`config.mk`:
```
export PLATFORM = asap7
export DESIGN_NAME = seg7_scan_controller
export DESIGN_NICKNAME = d
export VERILOG_FILES = /design/src/rtl/seg7_pkg.sv /design/src/rtl/seg7_scan_timer.sv /design/src/rtl/seg7_scan_controller.sv
export SDC_FILE = /design/constraint.sdc
export NUM_CORES = 1
export LEC_CHECK = 0
export BUFFER_PORTS_ARGS = -buffer_cell BUFx2_ASAP7_75t_R
export CORE_MARGIN = 1.5
export CORE_UTILIZATION = 30
export CORNER = TC
export CTS_CLUSTER_SIZE = 16
export DETAILED_ROUTE_END_ITERATION = 6
export SLEW_MARGIN = 20
export SYNTH_ARGS = -nofsm -noshare
export SYNTH_HDL_FRONTEND = slang
export SYNTH_SLANG_ARGS = --single-unit
```
`constraint.sdc`:
```
# times in ps, capacitances in fF
create_clock -name clk -period 445 [get_ports clk]
set_input_delay 22.25 -clock clk [delete_from_list [all_inputs] [get_ports clk]]
set_output_delay 22.25 -clock clk [all_outputs]
set_load 1 [all_outputs]
```
`src/rtl/seg7_pkg.sv`:
```
// Shared types, constants and the hex-to-segment decoder for the seven-segment scan block.
package seg7_pkg;

  localparam logic [6:0] SEG_BLANK = 7'h7F;

  typedef logic [1:0] digit_idx_t;

  // Active-low segments {g,f,e,d,c,b,a}, bit0 = a.
  function automatic logic [6:0] hex_to_seg(input logic [3:0] nib);
    logic [6:0] s;
    case (nib)
      4'h0: s = 7'h40;
      4'h1: s = 7'h79;
      4'h2: s = 7'h24;
      4'h3: s = 7'h30;
      4'h4: s = 7'h19;
      4'h5: s = 7'h12;
      4'h6: s = 7'h02;
      4'h7: s = 7'h78;
      4'h8: s = 7'h00;
      4'h9: s = 7'h10;
      4'hA: s = 7'h08;
      4'hB: s = 7'h03;
      4'hC: s = 7'h46;
      4'hD: s = 7'h21;
      4'hE: s = 7'h06;
      default: s = 7'h0E;
    endcase
    return s;
  endfunction

endpackage

```
`src/rtl/seg7_scan_timer.sv`:
```
// Dwell prescaler and digit index counter; flags blanking and the frame boundary.
module seg7_scan_timer
  import seg7_pkg::*;
#(
  parameter int unsigned CLK_DIV      = 50000,
  parameter int unsigned BLANK_CYCLES = 500
) (
  input  logic       clk,
  input  logic       reset,
  output digit_idx_t idx_o,
  output logic       blank_o,
  output logic       frame_boundary_o
);

  localparam int unsigned PW = (CLK_DIV > 1) ? $clog2(CLK_DIV) : 1;

  logic [PW-1:0] presc_q, presc_d;
  digit_idx_t    idx_q, idx_d;
  logic          wrap;

  assign wrap             = (32'(presc_q) == CLK_DIV - 1);
  assign blank_o          = (32'(presc_q) < BLANK_CYCLES);
  assign idx_o            = idx_q;
  assign frame_boundary_o = wrap && (idx_q == 2'd3);

  // Next prescaler value and digit advance on prescaler wrap.
  always_comb begin
    presc_d = presc_q + 1'b1;
    idx_d   = idx_q;
    if (wrap) begin
      presc_d = '0;
      idx_d   = idx_q + 2'd1;
    end
  end

  // Counter state registers.
  always_ff @(posedge clk) begin
    if (reset) begin
      presc_q <= '0;
      idx_q   <= '0;
    end else begin
      presc_q <= presc_d;
      idx_q   <= idx_d;
    end
  end

endmodule

```
`src/rtl/seg7_scan_controller.sv`:
```
// Two-source seven-segment scan controller: per-source holding registers, frame-boundary
// commit into the display buffer, and registered anode/cathode drive.
module seg7_scan_controller
  import seg7_pkg::*;
#(
  parameter int unsigned CLK_DIV      = 50000,
  parameter int unsigned BLANK_CYCLES = 500
) (
  input  logic        clk,
  input  logic        reset,
  input  logic [15:0] src_a_data,
  input  logic        src_a_valid,
  output logic        src_a_ready,
  input  logic [27:0] src_b_segs,
  input  logic        src_b_valid,
  output logic        src_b_ready,
  input  logic        sel_b,
  input  logic [3:0]  digit_en,
  output logic [6:0]  seg,
  output logic [3:0]  an,
  output logic        frame_tick
);

  digit_idx_t       idx;
  logic             blank, boundary;

  logic             held_a_q, held_a_d, held_b_q, held_b_d;
  logic [15:0]      hold_a_q, hold_a_d;
  logic [27:0]      hold_b_q, hold_b_d;
  logic [3:0][6:0]  buf_q, buf_d;
  logic [6:0]       seg_q, seg_d;
  logic [3:0]       an_q, an_d;
  logic             acc_a, acc_b, commit_a, commit_b;

  seg7_scan_timer #(
    .CLK_DIV      (CLK_DIV),
    .BLANK_CYCLES (BLANK_CYCLES)
  ) u_timer (
    .clk              (clk),
    .reset            (reset),
    .idx_o            (idx),
    .blank_o          (blank),
    .frame_boundary_o (boundary)
  );

  assign src_a_ready = ~held_a_q & ~reset;
  assign src_b_ready = ~held_b_q & ~reset;
  assign acc_a       = src_a_valid & src_a_ready;
  assign acc_b       = src_b_valid & src_b_ready;
  assign commit_a    = boundary & ~sel_b & held_a_q;
  assign commit_b    = boundary &  sel_b & held_b_q;
  assign frame_tick  = boundary & ~reset;
  assign seg         = seg_q;
  assign an          = an_q;

  // Handshake capture, boundary commit and next output drive.
  always_comb begin
    held_a_d = held_a_q;
    held_b_d = held_b_q;
    hold_a_d = hold_a_q;
    hold_b_d = hold_b_q;
    buf_d    = buf_q;
    // Clear-on-commit precedes set-on-accept so a same-cycle accept leaves the flag set.
    if (commit_a) held_a_d = 1'b0;
    if (commit_b) held_b_d = 1'b0;
    if (acc_a) begin
      held_a_d = 1'b1;
      hold_a_d = src_a_data;
    end
    if (acc_b) begin
      held_b_d = 1'b1;
      hold_b_d = src_b_segs;
    end
    for (int unsigned k = 0; k < 4; k++) begin
      if (commit_a)      buf_d[k] = hex_to_seg(hold_a_q[4*k +: 4]);
      else if (commit_b) buf_d[k] = hold_b_q[7*k +: 7];
    end
    seg_d = buf_q[idx];
    an_d  = blank ? 4'hF : ~((4'b0001 << idx) & digit_en);
  end

  // State and output registers.
  always_ff @(posedge clk) begin
    if (reset) begin
      held_a_q <= 1'b0;
      held_b_q <= 1'b0;
      hold_a_q <= '0;
      hold_b_q <= '0;
      buf_q    <= {4{SEG_BLANK}};
      seg_q    <= SEG_BLANK;
      an_q     <= '1;
    end else begin
      held_a_q <= held_a_d;
      held_b_q <= held_b_d;
      hold_a_q <= hold_a_d;
      hold_b_q <= hold_b_d;
      buf_q    <= buf_d;
      seg_q    <= seg_d;
      an_q     <= an_d;
    end
  end

endmodule

```
# After elaboration in Yosys (flattened, before gate mapping)

Memories as Yosys holds them, arrays and structs flattened. A register that Yosys moved wholly into a read port is not among the register bits.
Index checks and enable logic that the tools add are counted.

Register bits after elaboration: 103
Bits in latches: 0
RAM bits: 0
ROM bits: 448
Input bits: 53
Output and inout bits: 14
Word-level logic and storage cells: 66
Memories kept: 4

Memory list:

| name            | words | width | read ports | clocked after memory_dff | write ports | line           | RTL |
|---|---|---|---|---|---|---|---|
| (no name shown) | 16    | 7     | 1          | 1                        | 0           | seg7_pkg.sv:11 | `case (nib)` |
| (no name shown) | 16    | 7     | 1          | 1                        | 0           | seg7_pkg.sv:11 |  |
| (no name shown) | 16    | 7     | 1          | 1                        | 0           | seg7_pkg.sv:11 |  |
| (no name shown) | 16    | 7     | 1          | 1                        | 0           | seg7_pkg.sv:11 |  |

Add/subtract/negate cells: 2
$mul: 0
Divide/modulo/power cells: 0
$lt $le $gt $ge: 2
Eq/ne operators: 2
Shift-type cells: 1
Multiplexer cells: 22
Bitwise operators: 15
Reductions and logical operators: 6

Operator list:

| kind                  | count |
|---|---|
| $mux 7                | 9 |
| $mux 4                | 8 |
| $add 16x1->16 const B | 1 |
| $eq 16x16->1 const B  | 1 |
| $lt 16x9->1 const B   | 1 |
| $bmux 7 s2            | 1 |
| $and 1x1->1           | 9 |
| $reduce_bool 2->1     | 3 |
| $and 4x4->4           | 1 |
| $mux 1                | 4 |
| $not 1->1             | 4 |
| $not 4->4             | 1 |
| $reduce_or 2->1       | 2 |
| $shl 1x2->4 const A   | 1 |
| $lt 2x3->1 const B    | 1 |
| $add 2x1->2 const B   | 1 |
| $eq 2x2->1 const B    | 1 |
| $logic_and 1x1->1     | 1 |

# Longest topological paths before layout

Gate-level depths: netlist (run 1).

Depth in word-level cells: 6
Mapped depth: 8

# Cells and area by module

Synthesis (run 1) repeated with hierarchy kept, for this count alone.

Cells, all modules: 684
Area, all modules: 89.827 µm²

Modules (own cells, without submodules):

| module               | times used | cells an instance | area each (µm²) | sequential area each (µm²) |
|---|---|---|---|---|
| seg7_scan_controller | 1          | 591               | 76.574          | 32.951 |
| seg7_scan_timer      | 1          | 93                | 13.253          | 5.249 |

# Worst setup path before layout (run 1)

OpenSTA, ideal clock, no wires.

Path type: flip-flop to flip-flop
Start: reg u_timer.presc_q[8]
End: reg buf_q[17] (netlist name)
Library setup time: 20.3 ps
Arrival: 299.0 ps
Slack: 125.7 ps
Stages on the path, launching flop included: 8
Path buffers: 2
Period minus slack after synthesis: 319.3 ps
Cells stage by stage: DFFHQNx1 -> OR2x2 -> OR5x1 -> OR4x2 -> BUFx6f -> BUFx4f -> AOI22x1 -> AO221x2

Word-level cells in the longest chain between the ends: 5
Elaborated cells between the ends (all ways): 8
Classes of those cells: eq/ne: 1; mux: 1; bitwise: 4; reduce/logical: 2

RTL lines:

| element                                             | line                                                   | RTL |
|---|---|---|
| start, declared                                     | seg7_scan_timer.sv:17                                  | `logic [PW-1:0] presc_q, presc_d;` |
| start signal, assigned                              | seg7_scan_timer.sv:42                                  | `presc_q <= presc_d;` |
| $eq 16x16->1 *                                      | seg7_scan_timer.sv:21                                  | `assign wrap = (32'(presc_q) == CLK_DIV - 1);` |
| $logic_and 1x1->1 *                                 | seg7_scan_timer.sv:24                                  | `assign frame_boundary_o = wrap && (idx_q == 2'd3);` |
| $and 1x1->1, on equally long branches (2 in series) | seg7_scan_controller.sv:50, seg7_scan_controller.sv:51 |  |
| $mux 7 or $reduce_bool 2->1 (tied branches)         | --                                                     |  |
| end signal, assigned                                | seg7_scan_controller.sv:89                             | `buf_q <= {4{SEG_BLANK}};` |
| end signal, assigned                                | seg7_scan_controller.sv:97                             | `buf_q <= buf_d;` |
| end, declared                                       | seg7_scan_controller.sv:30                             | `logic [3:0][6:0] buf_q, buf_d;` |

Mark *: on every way between the ends. The rest lies on a longest branch, timed or not.
A chain may end at the register's enable or synchronous reset.

# Worst setup path after layout (run 1)

Start: reg held_a_q
End: reg buf_q[5] (netlist name)

Word-level cells in the longest chain between the ends: 2
Elaborated cells between the ends (all ways): 3
Classes of those cells: mux: 1; bitwise: 1; reduce/logical: 1

RTL lines:

| element                                     | line                       | RTL |
|---|---|---|
| start, declared                             | seg7_scan_controller.sv:27 | `logic held_a_q, held_a_d, held_b_q, held_b_d;` |
| start signal, assigned                      | seg7_scan_controller.sv:93 | `held_a_q <= held_a_d;` |
| $and 1x1->1 *                               | seg7_scan_controller.sv:50 | `assign commit_a = boundary & ~sel_b & held_a_q;` |
| $mux 7 or $reduce_bool 2->1 (tied branches) | --                         |  |

Marks and branches as above.

==> results of run 1 <==
## area by class of cell
class / count / area (µm²)
sequential: 131 / 38.2
multi-input combinational: 459 / 48.8
clock inverter: 8 / 1.05
fill: 1540 / 197
inverter: 117 / 5.15
timing repair buffer: 185 / 13.8
tap: 130 / 3.79
clock buffer: 24 / 5.41
## worst max-delay path, cell delays in order, from the launching register on
cell and delay (ps):
DFFHQNx1 91, OR4x1 61, INVx1 13, AND5x1 107, AO221x2 61
## cells in the final DEF (no fill, tap or decap), types with 13 or more instances in the layout
cell type    n
BUFx2      173
DFFHQNx1   131
INVx1      115
AO21x1      89
OR3x1       59
AND3x1      40
NAND2x1     39
AOI22x1     26
AND2x2      25
AO221x2     23
OA21x2      21
BUFx10      19
OA211x2     17
OR4x1       16
NOR2x1      13
## power breakdown
part	total, W	leakage [nW]	internal [W]	switching [W]
logic	0.000109	69.5	0.0000562	0.0000531
registers	0.000383	28.8	0.000372	0.0000110
clock network	0.000429	9.30	0.000267	0.000161
total	0.000921	108	0.000696	0.000225
## worst max path at each step
stage	from	endpoint	slack [ps]	cells after the start
after floorplan	u_timer.presc_q[8]	buf_q[17]	126	7
after global placement	held_a_q	buf_q[5]	93	4
after detailed placement	held_a_q	buf_q[5]	95	4
after CTS	u_timer.presc_q[12]	frame_tick	86	5
after global routing	u_timer.presc_q[12]	frame_tick	75	5
final	held_a_q	buf_q[5]	85	4
## stage by stage
stage	hold slack, ps	total power, W	utilization	setup WS (ps)	cells
3_3_place_gp	47.5	0.000486	0.325	93.1	915
5_1_grt	1.27	0.000944	0.370	74.8	1054
2_1_floorplan	30.4	0.000468	-	126	759
4_1_cts	1.12	0.000926	0.370	86.0	1054
3_5_place_dp	47.4	0.000486	0.325	94.7	915
6_report	1.84	0.000921	0.370	85.4	1054
## routing by layer
layer  up-vias  part of all wire
M7           -                 0
M6           0                 0
M5           0             0.027
M4          49             0.089
M3         366              0.44
M2        3867              0.44
M1        2973                 -
## kinds of logic (layout without fill, tap and decap cells)
kind of cell | Yosys count | in the layout | synth area share
DFF | 131 | 131 | 0.397
and+or+nand+nor | 220 | 220 | 0.212
adders and majority gates | 1 | 1 | 0.00136
AOI/OAI and AO/OA | 232 | 232 | 0.283
xor gates and xnor gates | 6 | 6 | 0.00999
buffers and inverters | 169 | 334 | 0.0962
## what timing repair did
action,4_1_cts,5_1_grt
resized for setup,0,0
hold buffers,107,0
hold endpoints to repair,45,0
setup buffers,0,0
==> reports/metrics.csv, run 1 <==
stage,metric,value,unit
synth,ys async rst share,0,
synth,synthesized flop and latch total,131,
placed_design,IO buf count,66,
synth,Syn Inst Count,759,
route,Via Count,7255,
grt,M2 Use GR,0.151,
cts,CTS tree,done,
cts,H-Tree Depth,4,
power_and_ir_drop,cell leakage power,108,nW
cts,worst-skew pair later-pin latency,86,ps
route,total wire length,2.14,mm
grt,first-pass GRT wire length,3.35,mm
power_and_ir_drop,worst vdd ir,0.00255,V
sta,max-slew violations,0,
synth,"count leader, synth",DFFHQNx1,
cts,TritonCTS buffer count,17,
die,row count,65,
route,DRC,0,
sta,final hold viol count,0,
critical_path,Worst Setup End Kind,register,
grt,total track usage,0.0592,
die,starting density of the core,0.307,
synth,cell taking the most area after synthesis,DFFHQNx1,
route,M4 wire length,190,µm
critical_path,Worst Setup Path Type,reg -> reg,
critical_path,flop2flop setup slack,85,ps
grt,GR Util M4,0.0176,
cells_and_area,"Area growth, synth to finish",20.7,%
sta,Final period util,0.808,
sta,setup TNS,0,ps
placed_design,final HPWL from detailed placement,1.48,mm
grt,vias in the first global route,6597,
die,DIE HEIGHT,20.9,µm
critical_path,peak fanout along the critical path,28,
synth,mapped cell area,96.3,µm²
sta,highest clock rate,2.78,GHz
critical_path,Worst R2R Path Depth,4,
route,initial drt markers,185,
hold_path,Hold Path Class,in -> reg,
die,core area,314,µm²
power_and_ir_drop,pwr dens,7930,nW/µm²
die,I/O pins,67,
synth,Synth area leaders,"DFFHQNx1 (40%), AO21x1 (8.1%), OR3x1 (5.4%)",
route,wire per inst,2.03,µm
sta,Slew @ Worst Pin,179,ps
cts,clk slew on worst S/H paths,16,ps
cts,clock root buffer,BUFx4,
route,WL M3,948,µm
sta,Final Setup Violations,0,
critical_path,Crit path required time,513,ps
critical_path,RR Endpoint,buf_q[5],
synth,Syn Nets,812,
cells_and_area,n_diodes,0,
run,number of max-cap violations,0,
sta,RSZ-0062 raised after global routing,no,
synth,register area share after synthesis,0.397,
synth,syn_area_per_cell,0.127,µm²
route,via density per instance,6.88,
route,WL M2,938,µm
sta,min Tclk post-route,360,ps
synth,"Top FF cell, synth",DFFHQNx1,
hold_path,Hold Crit Start,src_a_data[10],
cells_and_area,fin nets,964,
critical_path,startpoint types,register,
synth,Synth top area share,0.397,
sta,Final Skew,7.24,ps
grt,largest net degree at the start of global routing,89,
synth,Synth Warn #,1,
synth,top post-synthesis cells by count,"DFFHQNx1 (131), INVx1 (115), AO21x1 (89)",
cells_and_area,"Design Area, Final",116,µm²
placed_design,gpl congestion,0.559,
sta,relative slew slack,0.440,
placed_design,placed cell area,102,µm²
critical_path,CP Data Arrival Time,428,ps
hold_path,Worst Hold Path Cells,4,
grt,GR Layer Usage M3,0.105,
status,status,"complete, no violations",
die,Die Width,20.9,µm
cells_and_area,layout cell share with drive strength beyond 1,0.358,
grt,Top Usage Layer GRT,M2,
critical_path,Reg-to-Reg Start,held_a_q,
cts,Max Root-Sink Buffers,2,
cts,CTS Sinks,131,
grt,grt ovf,0,
die,Die ar.,437,µm²
synth,Cell variety after synth,40,
route,Final ANT Viol Nets,0,
route,drt first pass iters,4,
Note: power is estimated with default switching activity, not from simulation.
==> run 2, diff against run 1 <==
==> constraint.sdc (replaced) <==
# times in ps, capacitances in fF
create_clock -name clk -period 320 [get_ports clk]
set_input_delay 16 -clock clk [delete_from_list [all_inputs] [get_ports clk]]
set_output_delay 16 -clock clk [all_outputs]
set_load 1 [all_outputs]
==> run 2 against run 1 <==
Effect of this change:
- the run now ends with setup timing unresolved
- sequential share of layout area shrank 1.4 points
- routed wire length is 1.0% higher
- worst hold slack improved by 2.9 ps
- sequential power grew 39%
- critical endpoint is now held_a_q
- combinational power grew 50%
- non-clock buffer count rose by 55
- flip-flop and latch count did not move
- global-route usage about the same
- clock power is 38% higher
- cell count grew 5.2%
==> reports/metrics.csv, run 2 (synthesized netlist as in run 1, its figures left out) <==
stage,metric,value,unit
sta,max-slew violations,0,
placed_design,gpl congestion,0.579,
critical_path,Worst Setup End Kind,register,
sta,hold_ws,4.78,ps
route,Final ANT Viol Nets,0,
sta,Final period util,1.02,
route,wire per inst,1.94,µm
status,status,"complete, but fails checks",
grt,first-pass GRT wire length,3.36,mm
sta,fin worst setup slack,-6.11,ps
cells_and_area,non-filler instance count after layout,1109,
die,Die ar.,437,µm²
sta,final hold viol count,0,
status,violated checks,setup timing,
cts,Max Root-Sink Buffers,2,
grt,largest net degree at the start of global routing,60,
die,core area,314,µm²
route,via density per instance,6.74,
sta,setup TNS,-9.31,ps
critical_path,peak fanout along the critical path,26,
route,initial drt markers,220,
sta,Slew @ Worst Pin,79.9,ps
route,total wire length,2.16,mm
cells_and_area,fin nets,1019,
placed_design,final HPWL from detailed placement,1.55,mm
cells_and_area,final core utilization,0.387,
sta,Final Setup Violations,8,
cells_and_area,"Area growth, synth to finish",25.9,%
grt,vias in the first global route,6696,
sta,Final Skew,5.84,ps
power_and_ir_drop,pwr dens,10600,nW/µm²
sta,min Tclk post-route,326,ps
cells_and_area,Register Area,38.2,µm²
cells_and_area,layout cell share with drive strength beyond 1,0.396,
sta,relative slew slack,0.750,
cts,CTS tree,done,
die,row count,65,
cells_and_area,Fillers,1466,
critical_path,CP Data Arrival Time,400,ps
cts,clock root buffer,BUFx4,
run,number of max-cap violations,0,
critical_path,Worst Setup Path Type,reg -> reg,
cts,worst-skew pair later-pin latency,84,ps
hold_path,Hold Path Class,in -> reg,
cells_and_area,most frequent cells in the layout,"BUFx2 (192), DFFHQNx1 (130), INVx1 (115)",
die,starting density of the core,0.307,
die,I/O pins,67,
power_and_ir_drop,cell leakage power,117,nW
cts,H-Tree Depth,4,
cts,TritonCTS buffer count,17,
route,Via Count,7472,
cells_and_area,Multi-input gate area,48.8,µm²
cts,CTS Sinks,131,
placed_design,Placed Cells,938,
sta,highest clock rate,3.07,GHz
critical_path,Crit path required time,394,ps
cts,clk slew on worst S/H paths,15,ps
critical_path,startpoint types,register,
route,DRC,0,
sta,RSZ-0062 raised after global routing,yes,
route,drt first pass iters,4,
power_and_ir_drop,worst vdd ir,0.00329,V
cells_and_area,"leading cell type in the layout, fill and taps excluded",BUFx2,
die,Die Width,20.9,µm
grt,total track usage,0.0589,
placed_design,Setup Slack @ Placement,18.4,ps
cells_and_area,n_diodes,0,
die,DIE HEIGHT,20.9,µm
grt,grt ovf,0,
placed_design,IO buf count,66,
==> run 2: cell count changes in the layout (fill, tap and decap cells not counted), moves of 3 or more <==
cell,previous run,this run
BUFx2,173,192
BUFx6f,2,7
BUFx3,10,42
INVx6,3,0
==> run 2: layout make-up <==
type / count / share of cell area
Timing Repair Buffer: 240 / 0.155
Clock inverter: 5 / 0.00577
Inverter: 117 / 0.0424
Sequential cell: 131 / 0.315
Multi-Input combinational cell: 459 / 0.403
Clock buffer: 27 / 0.0475
Tap cell: 130 / 0.0313
==> run 2: power by group <==
group | internal, W | total, W | switching [W]
Clock | 0.000384 | 0.000593 | 0.000209
Combinational | 0.0000854 | 0.000163 | 0.0000773
Sequential | 0.000518 | 0.000532 | 0.0000142
Total | 0.000987 | 0.00129 | 0.000300
==> run 2: through the flow <==
step | instance area (µm²) | total power [W]
floorplan | 96.3 | 0.000651
global route | 121 | 0.00132
global placement | 104 | 0.000681
finish | 121 | 0.00129
detailed placement | 104 | 0.000680
CTS | 121 | 0.00129
==> run 2: critical path: stages (launching register included) <==
cell	delay, ps
DFFHQNx1	63
BUFx3	24
NAND2x1	8
OR5x1	52
OR3x1	33
OR5x2	61
BUFx12f	24
OA211x2	44
==> run 2: final timing paths <==
check,from,to,slack (ps),cells past startpoint
worst min-delay path,src_b_segs[19],hold_b_q[19],5,5
worst max register to register,u_timer.presc_q[12],held_a_q,-6,7
worst min register to register,buf_q[5],seg[5],62,2
worst max-delay path,u_timer.presc_q[12],held_a_q,-6,7
==> run 2: timing repair <==
action | in CTS | in global routing
setup buffers | 11 | 3
pin swaps | 2 | 7
resized for setup | 2 | 2
setup endpoints to repair | 1 | 24
hold buffers | 124 | 1
endpoints found under the hold margin | 55 | 1
==> run 2: routing by layer <==
metal | wire length [µm] | vias up | part of all wire | GRT usage
M5 | 54 | 0 | 0.025 | 0.0155
M2 | 972 | 3999 | 0.45 | 0.150
M4 | 163 | 44 | 0.076 | 0.0169
M6 | 0 | 0 | 0 | 0
M7 | 0 | - | 0 | 0
M1 | - | 3083 | - | -
M3 | 968 | 346 | 0.45 | 0.106
==> run 3, diff against run 2 <==
--- a/config.mk
+++ b/config.mk
@@ -6,11 +6,14 @@
 export NUM_CORES = 1
 export LEC_CHECK = 0
 export BUFFER_PORTS_ARGS = -buffer_cell BUFx2_ASAP7_75t_R
+export CELL_PAD_IN_SITES_DETAIL_PLACEMENT = 1
+export CELL_PAD_IN_SITES_GLOBAL_PLACEMENT = 2
 export CORE_MARGIN = 1.5
 export CORE_UTILIZATION = 30
 export CORNER = TC
 export CTS_CLUSTER_SIZE = 16
 export DETAILED_ROUTE_END_ITERATION = 6
+export PLACE_DENSITY_LB_ADDON = 0.1
 export SLEW_MARGIN = 20
 export SYNTH_ARGS = -nofsm -noshare
 export SYNTH_HDL_FRONTEND = slang
==> run 3 against run 2 <==
Effect of this change:
- the flow now finishes without violations
- core utilization rose by 0.93 points
- cell area grew 2.4%
- register-to-register slack better by 8 ps
- cell count increased by 3.2%
- combinational power rose by 6%
- sequential power is essentially flat
- global-route usage is 0.98 points higher
- highest routed layer unchanged
- flip-flop and latch count did not move
- first-iteration DRC count is 20% lower
==> reports/metrics.csv, run 3 (synthesized netlist as in run 1, its figures left out) <==
stage,metric,value,unit
status,status,"complete, no violations",
die,core area,314,µm²
grt,vias in the first global route,7571,
hold_path,Worst Hold Path Cells,5,
route,total wire length,2.45,mm
power_and_ir_drop,Seq pwr share,0.402,
critical_path,RR Endpoint,buf_q[16],
critical_path,Worst R2R Path Depth,6,
critical_path,Crit path required time,396,ps
critical_path,peak fanout along the critical path,26,
grt,largest net degree at the start of global routing,60,
hold_path,Hold Path Class,in -> reg,
cells_and_area,non-filler instance count after layout,1144,
sta,fin worst setup slack,1.41,ps
grt,grt ovf,0,
critical_path,crit-path cells,"BUFx3, OR4x1, OR3x1, OR5x2, BUFx6f, AO221x2",
cts,H-Tree Depth,4,
die,Die Width,20.9,µm
cells_and_area,"leading cell type in the layout, fill and taps excluded",BUFx2,
die,I/O pins,67,
die,row count,65,
critical_path,Reg-to-Reg Start,u_timer.presc_q[1],
power_and_ir_drop,worst vdd ir,0.00421,V
critical_path,CP Data Arrival Time,394,ps
sta,highest clock rate,3.14,GHz
cells_and_area,most frequent cells in the layout,"BUFx2 (218), DFFHQNx1 (130), INVx1 (115)",
sta,Final Skew,5.76,ps
route,drt first pass iters,4,
cells_and_area,"Area growth, synth to finish",29.0,%
sta,hold_ws,3.59,ps
critical_path,critical path startpoint,u_timer.presc_q[1],
critical_path,CP bufs+invs,2,
power_and_ir_drop,sw frac,0.233,
critical_path,Worst Setup End Kind,register,
critical_path,startpoint types,register,
run,number of max-cap violations,0,
placed_design,final HPWL from detailed placement,1.73,mm
route,initial drt markers,177,
grt,total track usage,0.0687,
cts,worst-skew pair later-pin latency,85,ps
cts,clock root buffer,BUFx4,
route,wire per inst,2.14,µm
grt,first-pass GRT wire length,3.88,mm
cts,CTS Sinks,131,
critical_path,WP depth,6,
cts,clk slew on worst S/H paths,15,ps
cells_and_area,layout cell share with drive strength beyond 1,0.417,
cells_and_area,n_diodes,0,
critical_path,flop2flop setup slack,1,ps
sta,Slew @ Worst Pin,160,ps
route,Final ANT Viol Nets,0,
route,via density per instance,6.67,
power_and_ir_drop,cell leakage power,121,nW
power_and_ir_drop,clock power share,0.467,
cts,CTS tree,done,
power_and_ir_drop,pwr dens,10700,nW/µm²
route,Via Count,7625,
die,DIE HEIGHT,20.9,µm
die,Die ar.,437,µm²
critical_path,"CP delay by family, top",simple AND/OR/NAND/NOR gates,
die,starting density of the core,0.307,
critical_path,crit path capture,buf_q[16],
power_and_ir_drop,Logic pwr share,0.131,
sta,Final Setup Violations,0,
sta,Final period util,0.996,
power_and_ir_drop,Switching Power,0.000308,W
cts,Max Root-Sink Buffers,2,
power_and_ir_drop,Power Total,0.00132,W
cts,TritonCTS buffer count,17,
critical_path,Crit-path slowest cell,OR4x1,
sta,relative slew slack,0.499,
power_and_ir_drop,Pint,0.00102,W
placed_design,gpl congestion,0.547,
sta,final hold viol count,0,
critical_path,Worst Setup Path Type,reg -> reg,
critical_path,Max stage delay on crit path,60,ps
placed_design,Placed Cells,943,
route,DRC,0,
cells_and_area,fin nets,1054,
placed_design,Setup Slack @ Placement,15.7,ps
sta,RSZ-0062 raised after global routing,yes,
sta,min Tclk post-route,319,ps
placed_design,IO buf count,66,
sta,max-slew violations,0,
cells_and_area,Fillers,1959,
==> run 3: worst min-delay path by stage <==
stage	start	to	slack (ps)
finish	digit_en[2]	an[2]	4
global route	src_b_segs[22]	hold_b_q[22]	0.004
CTS	src_a_valid	held_a_q	0.06
detailed placement	src_b_segs[21]	hold_b_q[21]	41
global placement	src_b_segs[26]	hold_b_q[26]	41
floorplan	src_b_segs[0]	hold_b_q[0]	24
==> run 3: what timing repair did <==
action	CTS	global route
hold endpoints to repair	61	6
setup endpoints to repair	1	26
pin swaps	4	4
hold buffers	147	6
setup buffers	13	3
resized for setup	1	2
==> run 3: power by group through the flow <==
stage | clock [W] | sequential (W) | combinational [W]
4_1_cts | 0.000628 | 0.000533 | 0.000171
3_5_place_dp | 0 | 0.000547 | 0.000138
2_1_floorplan | 0 | 0.000544 | 0.000107
5_1_grt | 0.000641 | 0.000533 | 0.000183
3_3_place_gp | 0 | 0.000548 | 0.000137
6_report | 0.000618 | 0.000532 | 0.000173
==> run 3: layer usage <==
metal | wire length, µm | global-route usage | up-vias | share of wire
M5 | 49 | 0.0153 | 0 | 0.020
M4 | 124 | 0.0177 | 42 | 0.051
M1 | - | - | 3153 | -
M7 | 0 | 0 | - | 0
M3 | 1150 | 0.134 | 259 | 0.47
M6 | 0 | 0 | 0 | 0
M2 | 1130 | 0.168 | 4171 | 0.46
==> run 3: final cells by class <==
type	instances	area (µm²)	share of cell area
clock buffers	27	6.08	0.0490
clock inverters	5	0.642	0.00517
inverters	117	5.15	0.0414
multi-input cells	459	48.8	0.393
flip-flops and latches	131	38.2	0.308
well taps	130	3.79	0.0305
repair buffers	275	21.5	0.173
==> run 3: stage by stage <==
stage / TNS (ps) / cell area [µm²] / util
6_report: 0 / 124 / 0.396
4_1_cts: 0 / 123 / 0.394
3_5_place_dp: 0 / 105 / 0.334
5_1_grt: -69.1 / 124 / 0.396
2_1_floorplan: 0 / 96.3 / -
3_3_place_gp: 0 / 105 / 0.334
==> run 3: worst reg2reg max path, stage delays in order (launching register included) <==
cell and delay (ps):
DFFHQNx1 54, BUFx3 23, OR4x1 60, OR3x1 42, OR5x2 57, BUFx6f 30, AO221x2 45
